**src/rtl/piso_pkg.sv**
```systemverilog
// piso_pkg: shared types and helpers for the piso_shift_tx transmitter.
//   piso_state_e   : FSM state encoding (IDLE, SHIFT, PARITY)
//   PISO_DEF_WIDTH : default data word width
//   piso_frame_len : serial frame length in bits for a given width and parity setting
// Optional feature macro: PISO_PARITY_EN (adds a trailing even-parity bit).
package piso_pkg;

   typedef enum logic [1:0] {
      ST_IDLE   = 2'd0,
      ST_SHIFT  = 2'd1,
      ST_PARITY = 2'd2
   } piso_state_e;

   localparam int PISO_DEF_WIDTH = 8;

`ifdef PISO_PARITY_EN
   localparam bit PISO_PARITY_ON = 1'b1;
`else
   localparam bit PISO_PARITY_ON = 1'b0;
`endif

   function automatic int piso_frame_len(input int width, input bit parity_en);
      return parity_en ? width + 1 : width;
   endfunction

endpackage

```
**src/rtl/piso_shift_tx_if.sv**
```systemverilog
// piso_shift_tx_if: load handshake and serial output bundle of piso_shift_tx.
//   din, load_valid   : parallel word offered by the source
//   load_ready        : transmitter accepts the word on a clock edge where
//                       load_valid && load_ready (no other transfer condition)
//   sout, sout_valid  : serial bit and its qualifier
//   frame_done, busy  : end-of-frame pulse and frame-in-progress flag
//   state_dbg         : FSM state, exposed for observation
// Modports: master = word source / serial sink, slave = transmitter.
interface piso_shift_tx_if
   import piso_pkg::*;
#(
   parameter int WIDTH = PISO_DEF_WIDTH
);
   logic [WIDTH-1:0] din;
   logic             load_valid;
   logic             load_ready;
   logic             sout;
   logic             sout_valid;
   logic             frame_done;
   logic             busy;
   piso_state_e      state_dbg;

   modport master (
      output din, load_valid,
      input  load_ready, sout, sout_valid, frame_done, busy, state_dbg
   );

   modport slave (
      input  din, load_valid,
      output load_ready, sout, sout_valid, frame_done, busy, state_dbg
   );
endinterface

```
**src/rtl/piso_bit_cnt.sv**
```systemverilog
// piso_bit_cnt: frame bit counter for piso_shift_tx.
//   clk, rst_n : clock, asynchronous active-low reset
//   clr_i      : synchronous clear to zero (highest priority)
//   zero_i     : load zero (start of frame / end of data bits)
//   inc_i      : increment by one
//   cnt_o      : current count, $clog2(WIDTH+1) bits
//   tc_o       : terminal count, high when cnt_o == WIDTH-1
module piso_bit_cnt #(
   parameter int WIDTH = 8,
   localparam int CW   = $clog2(WIDTH + 1)
) (
   input  logic          clk,
   input  logic          rst_n,
   input  logic          clr_i,
   input  logic          zero_i,
   input  logic          inc_i,
   output logic [CW-1:0] cnt_o,
   output logic          tc_o
);

   logic [CW-1:0] cnt_q;
   logic [CW-1:0] cnt_d;

   always_comb begin
      cnt_d = cnt_q;
      if (clr_i || zero_i) begin
         cnt_d = '0;
      end else if (inc_i) begin
         cnt_d = cnt_q + CW'(1);
      end
   end

   always_ff @(posedge clk or negedge rst_n) begin
      if (!rst_n) begin
         cnt_q <= '0;
      end else begin
         cnt_q <= cnt_d;
      end
   end

   assign cnt_o = cnt_q;
   assign tc_o  = (cnt_q == CW'(WIDTH - 1));

endmodule

```
**src/rtl/piso_shift_tx.sv**
```systemverilog
// piso_shift_tx: parallel-in / serial-out shift transmitter.
//   clk      : system clock, rising edge
//   reset_n  : asynchronous active-low reset
//   clear_n  : synchronous active-low clear, discards any frame in flight
//   bus      : piso_shift_tx_if.slave (din/load_valid/load_ready handshake,
//              sout/sout_valid/frame_done/busy outputs, state_dbg)
// Parameters: WIDTH (>=2), LSB_FIRST (1 = bit 0 first, 0 = bit WIDTH-1 first).
// Optional feature macro: PISO_PARITY_EN appends an even-parity bit to every
// frame and moves frame_done onto it.
module piso_shift_tx
   import piso_pkg::*;
#(
   parameter int WIDTH     = PISO_DEF_WIDTH,
   parameter bit LSB_FIRST = 1'b1
) (
   input  logic                  clk,
   input  logic                  reset_n,
   input  logic                  clear_n,
   piso_shift_tx_if.slave        bus
);

   localparam int CW = $clog2(WIDTH + 1);

   piso_state_e      state_q;
   logic [WIDTH-1:0] shreg_q;
   logic [WIDTH-1:0] shreg_d;
   logic [CW-1:0]    cnt;
   logic             cnt_tc;
   logic             in_shift;
   logic             last_cycle;
   logic             load_ready;
   logic             accept;
   logic             head_bit;
`ifdef PISO_PARITY_EN
   logic             parity_q;
`endif

   assign in_shift = (state_q == ST_SHIFT);
   assign head_bit = LSB_FIRST ? shreg_q[0] : shreg_q[WIDTH-1];

   always_comb begin
      shreg_d = LSB_FIRST ? (shreg_q >> 1) : (shreg_q << 1);
   end

`ifdef PISO_PARITY_EN
   assign last_cycle = (state_q == ST_PARITY);
`else
   assign last_cycle = in_shift && cnt_tc;
`endif

   // Ready gates on reset_n and clear_n combinationally so neither a held
   // reset nor a clear cycle can accept a word.
   assign load_ready = reset_n && clear_n && ((state_q == ST_IDLE) || last_cycle);
   assign accept     = bus.load_valid && load_ready;

   piso_bit_cnt #(.WIDTH(WIDTH)) u_bit_cnt (
      .clk    (clk),
      .rst_n  (reset_n),
      .clr_i  (!clear_n),
      .zero_i (accept || (in_shift && cnt_tc)),
      .inc_i  (in_shift && !cnt_tc),
      .cnt_o  (cnt),
      .tc_o   (cnt_tc)
   );

   // accept can only be high in IDLE or the final frame cycle, so loading
   // ahead of the state case also covers the back-to-back reload.
   always_ff @(posedge clk or negedge reset_n) begin
      if (!reset_n) begin
         state_q  <= ST_IDLE;
         shreg_q  <= '0;
`ifdef PISO_PARITY_EN
         parity_q <= 1'b0;
`endif
      end else if (!clear_n) begin
         state_q  <= ST_IDLE;
         shreg_q  <= '0;
`ifdef PISO_PARITY_EN
         parity_q <= 1'b0;
`endif
      end else if (accept) begin
         state_q  <= ST_SHIFT;
         shreg_q  <= bus.din;
`ifdef PISO_PARITY_EN
         parity_q <= ^bus.din;
`endif
      end else begin
         case (state_q)
            ST_IDLE: begin
               state_q <= ST_IDLE;
            end
            ST_SHIFT: begin
               shreg_q <= shreg_d;
               if (cnt_tc) begin
`ifdef PISO_PARITY_EN
                  state_q <= ST_PARITY;
`else
                  state_q <= ST_IDLE;
`endif
               end
            end
            ST_PARITY: begin
               state_q <= ST_IDLE;
            end
            default: begin
               state_q <= ST_IDLE;
            end
         endcase
      end
   end

   always_comb begin
      bus.sout = 1'b0;
      if (in_shift) begin
         bus.sout = head_bit;
      end
`ifdef PISO_PARITY_EN
      else if (state_q == ST_PARITY) begin
         bus.sout = parity_q;
      end
`endif
   end

   assign bus.sout_valid = (state_q == ST_SHIFT) || (state_q == ST_PARITY);
   assign bus.busy       = bus.sout_valid;
   assign bus.frame_done = last_cycle;
   assign bus.load_ready = load_ready;
   assign bus.state_dbg  = state_q;

endmodule

```
**src/flat_wrapper.sv**
```systemverilog
// flat-port wrapper written by rule: the top's interface ports become plain ports
module piso_shift_tx_flat import piso_pkg::*;
#(
   parameter int WIDTH     = PISO_DEF_WIDTH,
   parameter bit LSB_FIRST = 1'b1
)
  (clk, reset_n, clear_n, bus_din, bus_load_valid, bus_load_ready, bus_sout, bus_sout_valid, bus_frame_done, bus_busy, bus_state_dbg);
  piso_shift_tx_if #(.WIDTH(WIDTH)) bus_i ();
  input  logic clk;
  input  logic reset_n;
  input  logic clear_n;
  input wire logic [$bits(bus_i.din)-1:0] bus_din;
  input wire logic [$bits(bus_i.load_valid)-1:0] bus_load_valid;
  output wire logic [$bits(bus_i.load_ready)-1:0] bus_load_ready;
  output wire logic [$bits(bus_i.sout)-1:0] bus_sout;
  output wire logic [$bits(bus_i.sout_valid)-1:0] bus_sout_valid;
  output wire logic [$bits(bus_i.frame_done)-1:0] bus_frame_done;
  output wire logic [$bits(bus_i.busy)-1:0] bus_busy;
  output wire logic [$bits(bus_i.state_dbg)-1:0] bus_state_dbg;
  assign bus_i.din = bus_din;
  assign bus_i.load_valid = bus_load_valid;
  assign bus_load_ready = bus_i.load_ready;
  assign bus_sout = bus_i.sout;
  assign bus_sout_valid = bus_i.sout_valid;
  assign bus_frame_done = bus_i.frame_done;
  assign bus_busy = bus_i.busy;
  assign bus_state_dbg = bus_i.state_dbg;
  piso_shift_tx #(.WIDTH(WIDTH), .LSB_FIRST(LSB_FIRST)) u_core (.clk(clk), .reset_n(reset_n), .clear_n(clear_n), .bus(bus_i));
endmodule
```
**config.mk**
```make
export PLATFORM = asap7
export DESIGN_NAME = piso_shift_tx_flat
export DESIGN_NICKNAME = d
export VERILOG_FILES = /design/src/rtl/piso_pkg.sv /design/src/rtl/piso_shift_tx_if.sv /design/src/rtl/piso_bit_cnt.sv /design/src/rtl/piso_shift_tx.sv /design/src/flat_wrapper.sv
export SDC_FILE = /design/constraint.sdc
export NUM_CORES = 1
export LEC_CHECK = 0
export ABC_AREA = 1
export BUFFER_PORTS_ARGS = -buffer_cell BUFx2_ASAP7_75t_R
export CORE_AREA = 1 1 8 5.5
export CORNER = WC
export CTS_CLUSTER_SIZE = 10
export DETAILED_ROUTE_END_ITERATION = 10
export DIE_AREA = 0 0 9 6.5
export MAX_ROUTING_LAYER = M5
export PLACE_DENSITY = 0.71
export REMOVE_ABC_BUFFERS = 1
export SYNTH_ARGS = -nofsm -noshare
export SYNTH_HDL_FRONTEND = slang
export SYNTH_HIERARCHICAL = 1
export SYNTH_MINIMUM_KEEP_SIZE = 0
export SYNTH_SLANG_ARGS = --single-unit
```
**constraint.sdc**
```tcl
# times in ps, capacitances in fF
create_clock -name clk -period 545 [get_ports clk]
set_clock_uncertainty 15 [all_clocks]
set_input_delay 109 -clock clk [delete_from_list [all_inputs] [get_ports clk]]
set_output_delay 109 -clock clk [all_outputs]
set_load 10 [all_outputs]
```
# [Yosys cells after proc, flatten, opt, wreduce, memory -nomap -nowiden]
# Index checks and enable logic that the tools add are counted.
[totals] reg_bits=14 output_inout_bits=7
[op_classes] n_addsub=1 eq_ne=5 mux=10 reduce_logical=13
[ops] cell="$mux W8" count=3
[ops] cell="$mux W2" count=4
[ops] cell="$mux W4" count=2
[ops] cell="$logic_and A1 B1 Y1" count=5
[ops] cell="$add A4 B1 Y4 const B" count=1
[ops] cell="$eq A4 B3 Y1 const B" count=1
[ops] cell="$logic_or A1 B1 Y1" count=4
[ops] cell="$ne A4 B3 Y1 const B" count=1
[ops] cell="$ne A3 B1 Y1 const B" count=1
[ops] cell="$eq A2 B1 Y1 const B" count=1
[ops] cell="$eq A2 B2 Y1 const B" count=1
[ops] cell="$logic_not A1 Y1" count=2
[ops] cell="$logic_not A2 Y1" count=1
[ops] cell="$reduce_bool A2 Y1" count=1
[ops] cell="$mux W1" count=1

# [Logic depth before layout (Yosys ltp)]
# Gate-level depths: netlist (run 1).
[logic_depth] depth_word=8 ltp_mapped=9 depth_no_buf=8

# [Modules after synthesis]
# Netlist (run 1), hierarchy kept.
[by_module_without_submodules] module="piso_shift_tx" n_inst=1 cells_per_inst=66 area_each_um2=8.894 seq_area_each_um2=3.412
[by_module_without_submodules] module="piso_bit_cnt" n_inst=1 cells_per_inst=27 area_each_um2=3.718 seq_area_each_um2=1.516

# [Worst setup path after synthesis (run 1)]
# OpenSTA, ideal clock, no wires.
[synth_timing] path_kind="reg-to-reg" start="register u_core.state_q[0], in the netlist u_core/bus.state_dbg[0]" end="register u_core.u_bit_cnt.cnt_q[2], in the netlist u_core/u_bit_cnt/cnt_o[2]" setup_ps=35.0 t_arrival_ps=428.8 required_ps=495.0 slack_ps=66.1 path_stages_with_launch=7 n_path_buf=0 synth_period_minus_slack_ps=478.9 cell_sequence="DFFASRHQNx1 INVx1 AND2x2 AO21x1 OR2x2 AO21x1 NOR2x2"
[synth_via] elab_chain_len=8 word_cells_on_any_way=11 cone_classes="eq/ne (1); mux (1); reduce/logical (9)"
[synth_rtl] item="from (decl)" line_no="piso_shift_tx.sv:24" rtl="piso_state_e state_q;"
[synth_rtl] item="from (signal assigned)" line_no="piso_shift_tx.sv:70" rtl="state_q <= ST_IDLE;"
[synth_rtl] item="from (signal assigned)" line_no="piso_shift_tx.sv:76" rtl="state_q <= ST_IDLE;"
[synth_rtl] item="from (signal assigned)" line_no="piso_shift_tx.sv:82" rtl="state_q <= ST_SHIFT;"
[synth_rtl] item="$eq A2 B1 Y1 (*)" line_no="piso_shift_tx.sv:38" rtl="assign in_shift = (state_q == ST_SHIFT);"
[synth_rtl] item="$logic_and A1 B1 Y1 (*)" line_no="piso_shift_tx.sv:48" rtl="assign last_cycle = in_shift && cnt_tc;"
[synth_rtl] item="named net bus_frame_done" line_no="flat_wrapper.sv:17" rtl="output wire logic [$bits(bus_i.frame_done)-1:0] bus_frame_done;"
[synth_rtl] item="$logic_or A1 B1 Y1" line_no="piso_shift_tx.sv:53" rtl="assign load_ready = reset_n && clear_n && ((state_q == ST_IDLE) || last_cycle);"
[synth_rtl] item="$logic_and A1 B1 Y1" line_no="piso_shift_tx.sv:53"
[synth_rtl] item="$logic_and A1 B1 Y1" line_no="piso_shift_tx.sv:54" rtl="assign accept = bus.load_valid && load_ready;"
[synth_rtl] item="$logic_or A1 B1 Y1 (*)" line_no="piso_shift_tx.sv:60" rtl=".zero_i (accept || (in_shift && cnt_tc)),"
[synth_rtl] item="$logic_or A1 B1 Y1 (*)" line_no="piso_bit_cnt.sv:26" rtl="if (clr_i || zero_i) begin"
[synth_rtl] item="$mux W4 or $reduce_bool A2 Y1 (tied branches)"
[synth_rtl] item="to (signal assigned)" line_no="piso_bit_cnt.sv:37" rtl="cnt_q <= cnt_d;"
[synth_rtl] item="to (decl)" line_no="piso_bit_cnt.sv:21" rtl="logic [CW-1:0] cnt_q;"
# The timed path passes the listed nets; every way through them passes the cells marked *.
# A chain may end at the register's enable or synchronous reset.

# [Final worst setup path (run 1)]
[layout_timing] start="register u_core.u_bit_cnt.cnt_q[2], in the netlist u_core/u_bit_cnt/cnt_o[2]" end="output port bus_load_ready"
[layout_via] elab_chain_len=4
[layout_rtl] item="$eq A4 B3 Y1" line_no="piso_bit_cnt.sv:42" rtl="assign tc_o = (cnt_q == CW'(WIDTH - 1));"
[layout_rtl] item="named net u_core.cnt_tc" line_no="piso_shift_tx.sv:28" rtl="logic cnt_tc;"
[layout_rtl] item="$logic_and A1 B1 Y1" line_no="piso_shift_tx.sv:48"
[layout_rtl] item="$logic_or A1 B1 Y1" line_no="piso_shift_tx.sv:53"
[layout_rtl] item="$logic_and A1 B1 Y1" line_no="piso_shift_tx.sv:53"
[layout_rtl] item="to (decl)" line_no="flat_wrapper.sv:14" rtl="output wire logic [$bits(bus_i.load_ready)-1:0] bus_load_ready;"
# The timed path passes the listed nets, and every way through them passes these cells.

==> results of run 1 <==
critical path: stages, from the launching register on:
cell and delay [ps]:
DFFASRHQNx1 118, NOR2x2 32, AND3x1 56, NOR2x2 36, NOR2x2 38, BUFx3 56
layout make-up:
| cell class | count | area [sq um] |
|---|---|---|
| Timing Repair Buffer | 20 | 1.473 |
| Sequential cell | 13 | 4.928 |
| Fill cell | 168 | 14.90 |
| Tie cell | 14 | 0.6124 |
| Clock buffer | 4 | 0.2916 |
| Tap cell | 32 | 0.9331 |
| Multi-Input combinational cell | 56 | 6.226 |
| Inverter | 15 | 0.7290 |
flip-flops by register name, summed over array words and instances, names as in the netlist:
register,cells
u_core/shreg_q,8
u_core/u_bit_cnt/cnt_o,4
u_core/bus.state_dbg,1
where the power goes:
group	total [uW]	switching [uW]	leakage (uW)	internal, uW
clock network	12.7	6.94	0.00377	5.79
logic	11.7	8.31	0.125	3.30
registers	14.4	0.830	0.0240	13.5
what timing repair did:
item / in CTS / in global routing
cloned: 0 / 0
setup buffers: 1 / 0
gates resized for setup: 0 / 1
endpoints found under the setup margin: 1 / 1
hold buffers: 0 / 0
stage by stage:
stage               hold WS (ps)  utilization  total power (uW)  cells  TNS (ps)
finish                     58.80       0.5048             38.85    154         0
global route               54.78       0.5048             40.58    154         0
CTS                        58.02       0.5044             39.20    154         0
detailed placement         96.97       0.4922             26.49    149         0
global placement           96.01       0.4922             26.40    149         0
floorplan                  65.75            -             22.90     98    -369.3
worst max path at each step:
stage	start	to	slack, ps	depth (start not counted)
after detailed placement	u_core/u_bit_cnt/cnt_o[1]	u_core/shreg_q[4]	55	8
after floorplan	u_core/bus.state_dbg[0]	u_core/u_bit_cnt/cnt_o[2]	-73	6
after CTS	u_core/u_bit_cnt/cnt_o[2]	bus_load_ready	8	5
after global routing	u_core/u_bit_cnt/cnt_o[2]	bus_load_ready	6	5
after global placement	u_core/u_bit_cnt/cnt_o[1]	u_core/shreg_q[4]	66	8
final	u_core/u_bit_cnt/cnt_o[2]	bus_load_ready	23	5
layer usage:
layer | track usage | part of all wire | up-vias
M1 | - | - | 332
M2 | 0.1145 | 0.41 | 449
M3 | 0.09396 | 0.49 | 36
M4 | 0.01947 | 0.049 | 18
M5 | 0.02200 | 0.049 | 0
M6 | - | 0 | 0
M7 | - | 0 | -
==> impl_metrics.json, run 1 <==
{
  "status": "finished, final reports clean",
  "avgSynthCellArea_sq_um": 0.1366,
  "end_kind": "output pin",
  "leakage_uw": 0.1530,
  "die-height_um": 6.500,
  "layout_common_cells": "BUFx2 (23), AOI21x1 (16), DFFASRHQNx1 (13), TIEHIx1 (13), INVx1 (12)",
  "root_buffer": "BUFx2",
  "vias": 835,
  "pin_count": 19,
  "grt_setup_unrepaired": "no",
  "dp_hpwl_um": 170.6,
  "syn_to_final_growth_pct": 20.88,
  "cts_buffers": 3,
  "clock_sinks": 13,
  "critPathRequiredTime_ps": 421,
  "first_pass_iters": 2,
  "maxCapViolCount": 0,
  "synth_area_sq_um": 12.57,
  "cp.arrival_ps": 398,
  "synth_warnings": 34,
  "worstSetupPathType": "reg -> out",
  "m3_length_um": 100,
  "min_period_ps": 522.3,
  "drt_wl_total_um": 206,
  "postPlaceCellArea_sq_um": 14.81,
  "grt_max_degree": 14,
  "rows": 16,
  "first_iter_violations": 27,
  "synthCells": 92,
  "hold_viol": 0,
  "grt_pass1_wl_um": 372,
  "hold_path_class": "in -> async",
  "pwr_density_cell_nw_per_um2": 2557,
  "post-route-period-util": 0.9583,
  "tightest_slew_ps": 137.3,
  "grt_overflow_total": 0,
  "final_common_cell": "BUFx2",
  "dp_slack_ps": 55.40,
  "gp_congestion": 0.4695,
  "die_width_um": 9,
  "wl_m2_um": 84,
  "io_buffers": 17,
  "critPathLaunchType": "flip-flop",
  "initial_core_util": 0.4176,
  "worstRegToRegCells": 8,
  "critPathMaxFanout": 6,
  "ir_worst_vdd_v": 0.0006789,
  "diodes": 0,
  "layout-drive-gt1-share": 0.3115,
  "wl_per_cell_um": 1.338,
  "path_clk_slew_ps": 37,
  "r2r-end": "u_core/shreg_q[5]",
  "final_antenna_net_count": 0,
  "layout_setup_ws_ps": 22.74,
  "slew_headroom": 0.5711,
  "r2r_start": "u_core/u_bit_cnt/cnt_o[2]",
  "final_max_slew_viol_count": 0,
  "coreArea_sq_um": 30.09,
  "groute.usage.overall": 0.06620,
  "m4WireLength_um": 10,
  "drc": 0,
  "dieArea_sq_um": 58.50,
  "cts_tree": "built",
  "nets": 135,
  "cts.path.max_buffers": 2,
  "clk_latency_ps": 61,
  "htreeDepth": 1,
  "first_global_vias": 831,
  "r2r_slack_ps": 67,
  "max_freq_ghz": 1.915,
  "fin_area_sq_um": 15.19,
  "finalSetupViolCount": 0,
  "vias_per_cell": 5.422
}
Note: power is estimated with default switching activity, not from simulation.
==> run 2: changes to the inputs <==
Settings changed: CORE_AREA 1 1 8 5.5 to 1 1 8.1 5.5, DIE_AREA 0 0 9 6.5 to 0 0 9.1 6.5, PLACE_DENSITY 0.71 to 0.72, SLEW_MARGIN set to 20, SYNTH_HIERARCHICAL 1 to unset, SYNTH_MINIMUM_KEEP_SIZE 0 to unset.
==> impl_metrics.json, run 2 <==
{
  "status": "finished, final reports clean",
  "postPlaceCellArea_sq_um": 15.12,
  "synthCells": 91,
  "ir_worst_vdd_v": 0.0008009,
  "syn_to_final_growth_pct": 17.58,
  "first_iter_violations": 4,
  "pwr_density_cell_nw_per_um2": 2686,
  "synth_top_area_share": 0.3760,
  "fin_area_sq_um": 15.41,
  "layout_common_cells": "BUFx2 (23), DFFASRHQNx1 (13), TIEHIx1 (13)",
  "final_core_util": 0.5043,
  "initial_core_util": 0.4289,
  "fill_cells": 160,
  "whs_ps": 35.31,
  "maxCapViolCount": 0,
  "finalSetupViolCount": 0,
  "place_inst": 146,
  "final_max_slew_viol_count": 0,
  "ys_seq_area_frac": 0.3760,
  "yosysUniqueCellTypes": 24,
  "hold_viol": 0,
  "cts_tree": "built",
  "hold_buffers": 0,
  "critPathLaunchType": "flip-flop",
  "seq_area_sq_um": 4.928,
  "clk_latency_ps": 61,
  "hold_path_class": "in -> async",
  "clock_sinks": 13,
  "wl_m2_um": 82,
  "die_width_um": 9.100,
  "cts_buffers": 3,
  "regMostFlops": "u_core.shreg_q",
  "critPathRequiredTime_ps": 421,
  "grt_overflow_total": 0,
  "synth_warnings": 1,
  "r2r_start": "u_core.u_bit_cnt.cnt_o[1]",
  "postCtsSetupBuffers": 0,
  "post-route-period-util": 0.8418,
  "first_global_vias": 836,
  "finalSetupTns_ps": 0,
  "avgSynthCellArea_sq_um": 0.1440,
  "path_cells": "NOR2x2 -> NAND2x2 -> NOR2x1 -> BUFx2",
  "synthTopCellsByCount": "DFFASRHQNx1 (13), AOI21x1 (11), NAND2x2 (8)",
  "slew_headroom": 0.6342,
  "tightest_slew_ps": 117.1,
  "drc": 0,
  "diodes": 0,
  "crit_slowest_cell": "DFFASRHQNx1",
  "worstRegToRegCells": 7,
  "slowest_delay_ps": 118,
  "final_cell_count_no_fill": 150,
  "critPathMaxFanout": 4,
  "vias": 811,
  "final_antenna_net_count": 0,
  "dieArea_sq_um": 59.15,
  "rows": 16,
  "synth_area_sq_um": 13.11,
  "nets": 131,
  "leakage_uw": 0.1597,
  "cp-startpoint": "u_core.u_bit_cnt.cnt_o[1]",
  "groute.usage.overall": 0.06781,
  "cp.arrival_ps": 335,
  "largest_reg_flops": 8,
  "vias_per_cell": 5.407,
  "coreArea_sq_um": 30.56,
  "htreeDepth": 1,
  "final_common_cell": "BUFx2",
  "pin_count": 19,
  "synthTopCellsByArea": "DFFASRHQNx1 (38%), AOI21x1 (9.8%), NAND2x2 (8.9%), OAI21x1 (6.2%), AND3x2 (5.5%)",
  "synth_seq_cells": 13,
  "grt_setup_unrepaired": "no",
  "multi_input_area_sq_um": 6.794,
  "worstSetupPathType": "reg -> out",
  "m4WireLength_um": 19,
  "grt_pass1_wl_um": 375,
  "die-height_um": 6.500,
  "max_freq_ghz": 2.180,
  "synth_top_area_cell": "DFFASRHQNx1",
  "cts.path.max_buffers": 2,
  "min_period_ps": 458.8,
  "yosysMostFrequentCell": "DFFASRHQNx1",
  "root_buffer": "BUFx2",
  "cts_resized": 0,
  "drt_wl_total_um": 208,
  "layout-drive-gt1-share": 0.4746,
  "gp_congestion": 0.5109,
  "async_flop_share": 1.000,
  "first_pass_iters": 3,
  "ys.flop_type": "DFFASRHQNx1",
  "path_buf_inv": 1,
  "m3_length_um": 96,
  "wl_per_cell_um": 1.387,
  "path_clk_slew_ps": 35,
  "io_buffers": 17,
  "end_kind": "output pin",
  "critical_path_depth": 4,
  "dp_hpwl_um": 172.6,
  "cpLargestDelayFamily": "flip-flops",
  "grt_max_degree": 18
}
## run 2: layer usage
metal,global-route usage,part of all wire
M7,-,0
M2,0.1176,0.39
M6,-,0
M4,0.02596,0.091
M3,0.09347,0.46
M5,0.02018,0.043
## run 2: layout make-up
class | count | share of cell area
clock buffer | 4 | 0.01892
inverter | 9 | 0.03027
multi-input combinational | 59 | 0.4409
sequential | 13 | 0.3198
tap | 32 | 0.06055
tie | 14 | 0.03973
timing repair buffer | 19 | 0.08988
## run 2: metrics by stage
step | worst slack (ps) | total power [uW]
6_report | 86.20 | 41.39
2_1_floorplan | 3.382 | 25.52
3_3_place_gp | 92.77 | 29.10
5_1_grt | 70.49 | 43.56
3_5_place_dp | 83.52 | 29.24
4_1_cts | 81.63 | 42.00
## run 2: power breakdown
group          internal (uW)  switching [uW]  total (uW)  leakage, uW
registers               14.5            1.21        15.7       0.0243
clock network           5.78            6.84        12.6      0.00377
logic                   4.37            8.56        13.1        0.132
## run 2: final timing paths
| kind | to | slack, ps |
|---|---|---|
| max | bus_frame_done | 86 |
| min | u_core.shreg_q[4] | 35 |
| max reg2reg | u_core.shreg_q[5] | 114 |
| min reg2reg | u_core.u_bit_cnt.cnt_o[3] | 73 |
| max in group asynchronous | u_core.u_bit_cnt.cnt_o[0] | 447 |
| min in group clk | u_core.shreg_q[7] | 68 |
## run 2: kinds of logic (layout without fill, tap and decap cells)
family,Yosys count,after routing,share of synthesized area
AND/OR/NAND/NOR,35,35,0.2959
AO/OA/AOI/OAI,22,22,0.1980
buffers and inverters,17,32,0.09900
flip-flops,13,13,0.3760
other,2,14,0.006674
XOR/XNOR,2,2,0.02447
## run 2: worst reg2reg max path: stages (launching register included)
cell and delay, ps:
DFFASRHQNx1 123, NOR2x2 38, NAND2x2 25, AOI21x1 23
BUFx2 73, AND3x2 64, OAI21x1 21, NAND2x2 21
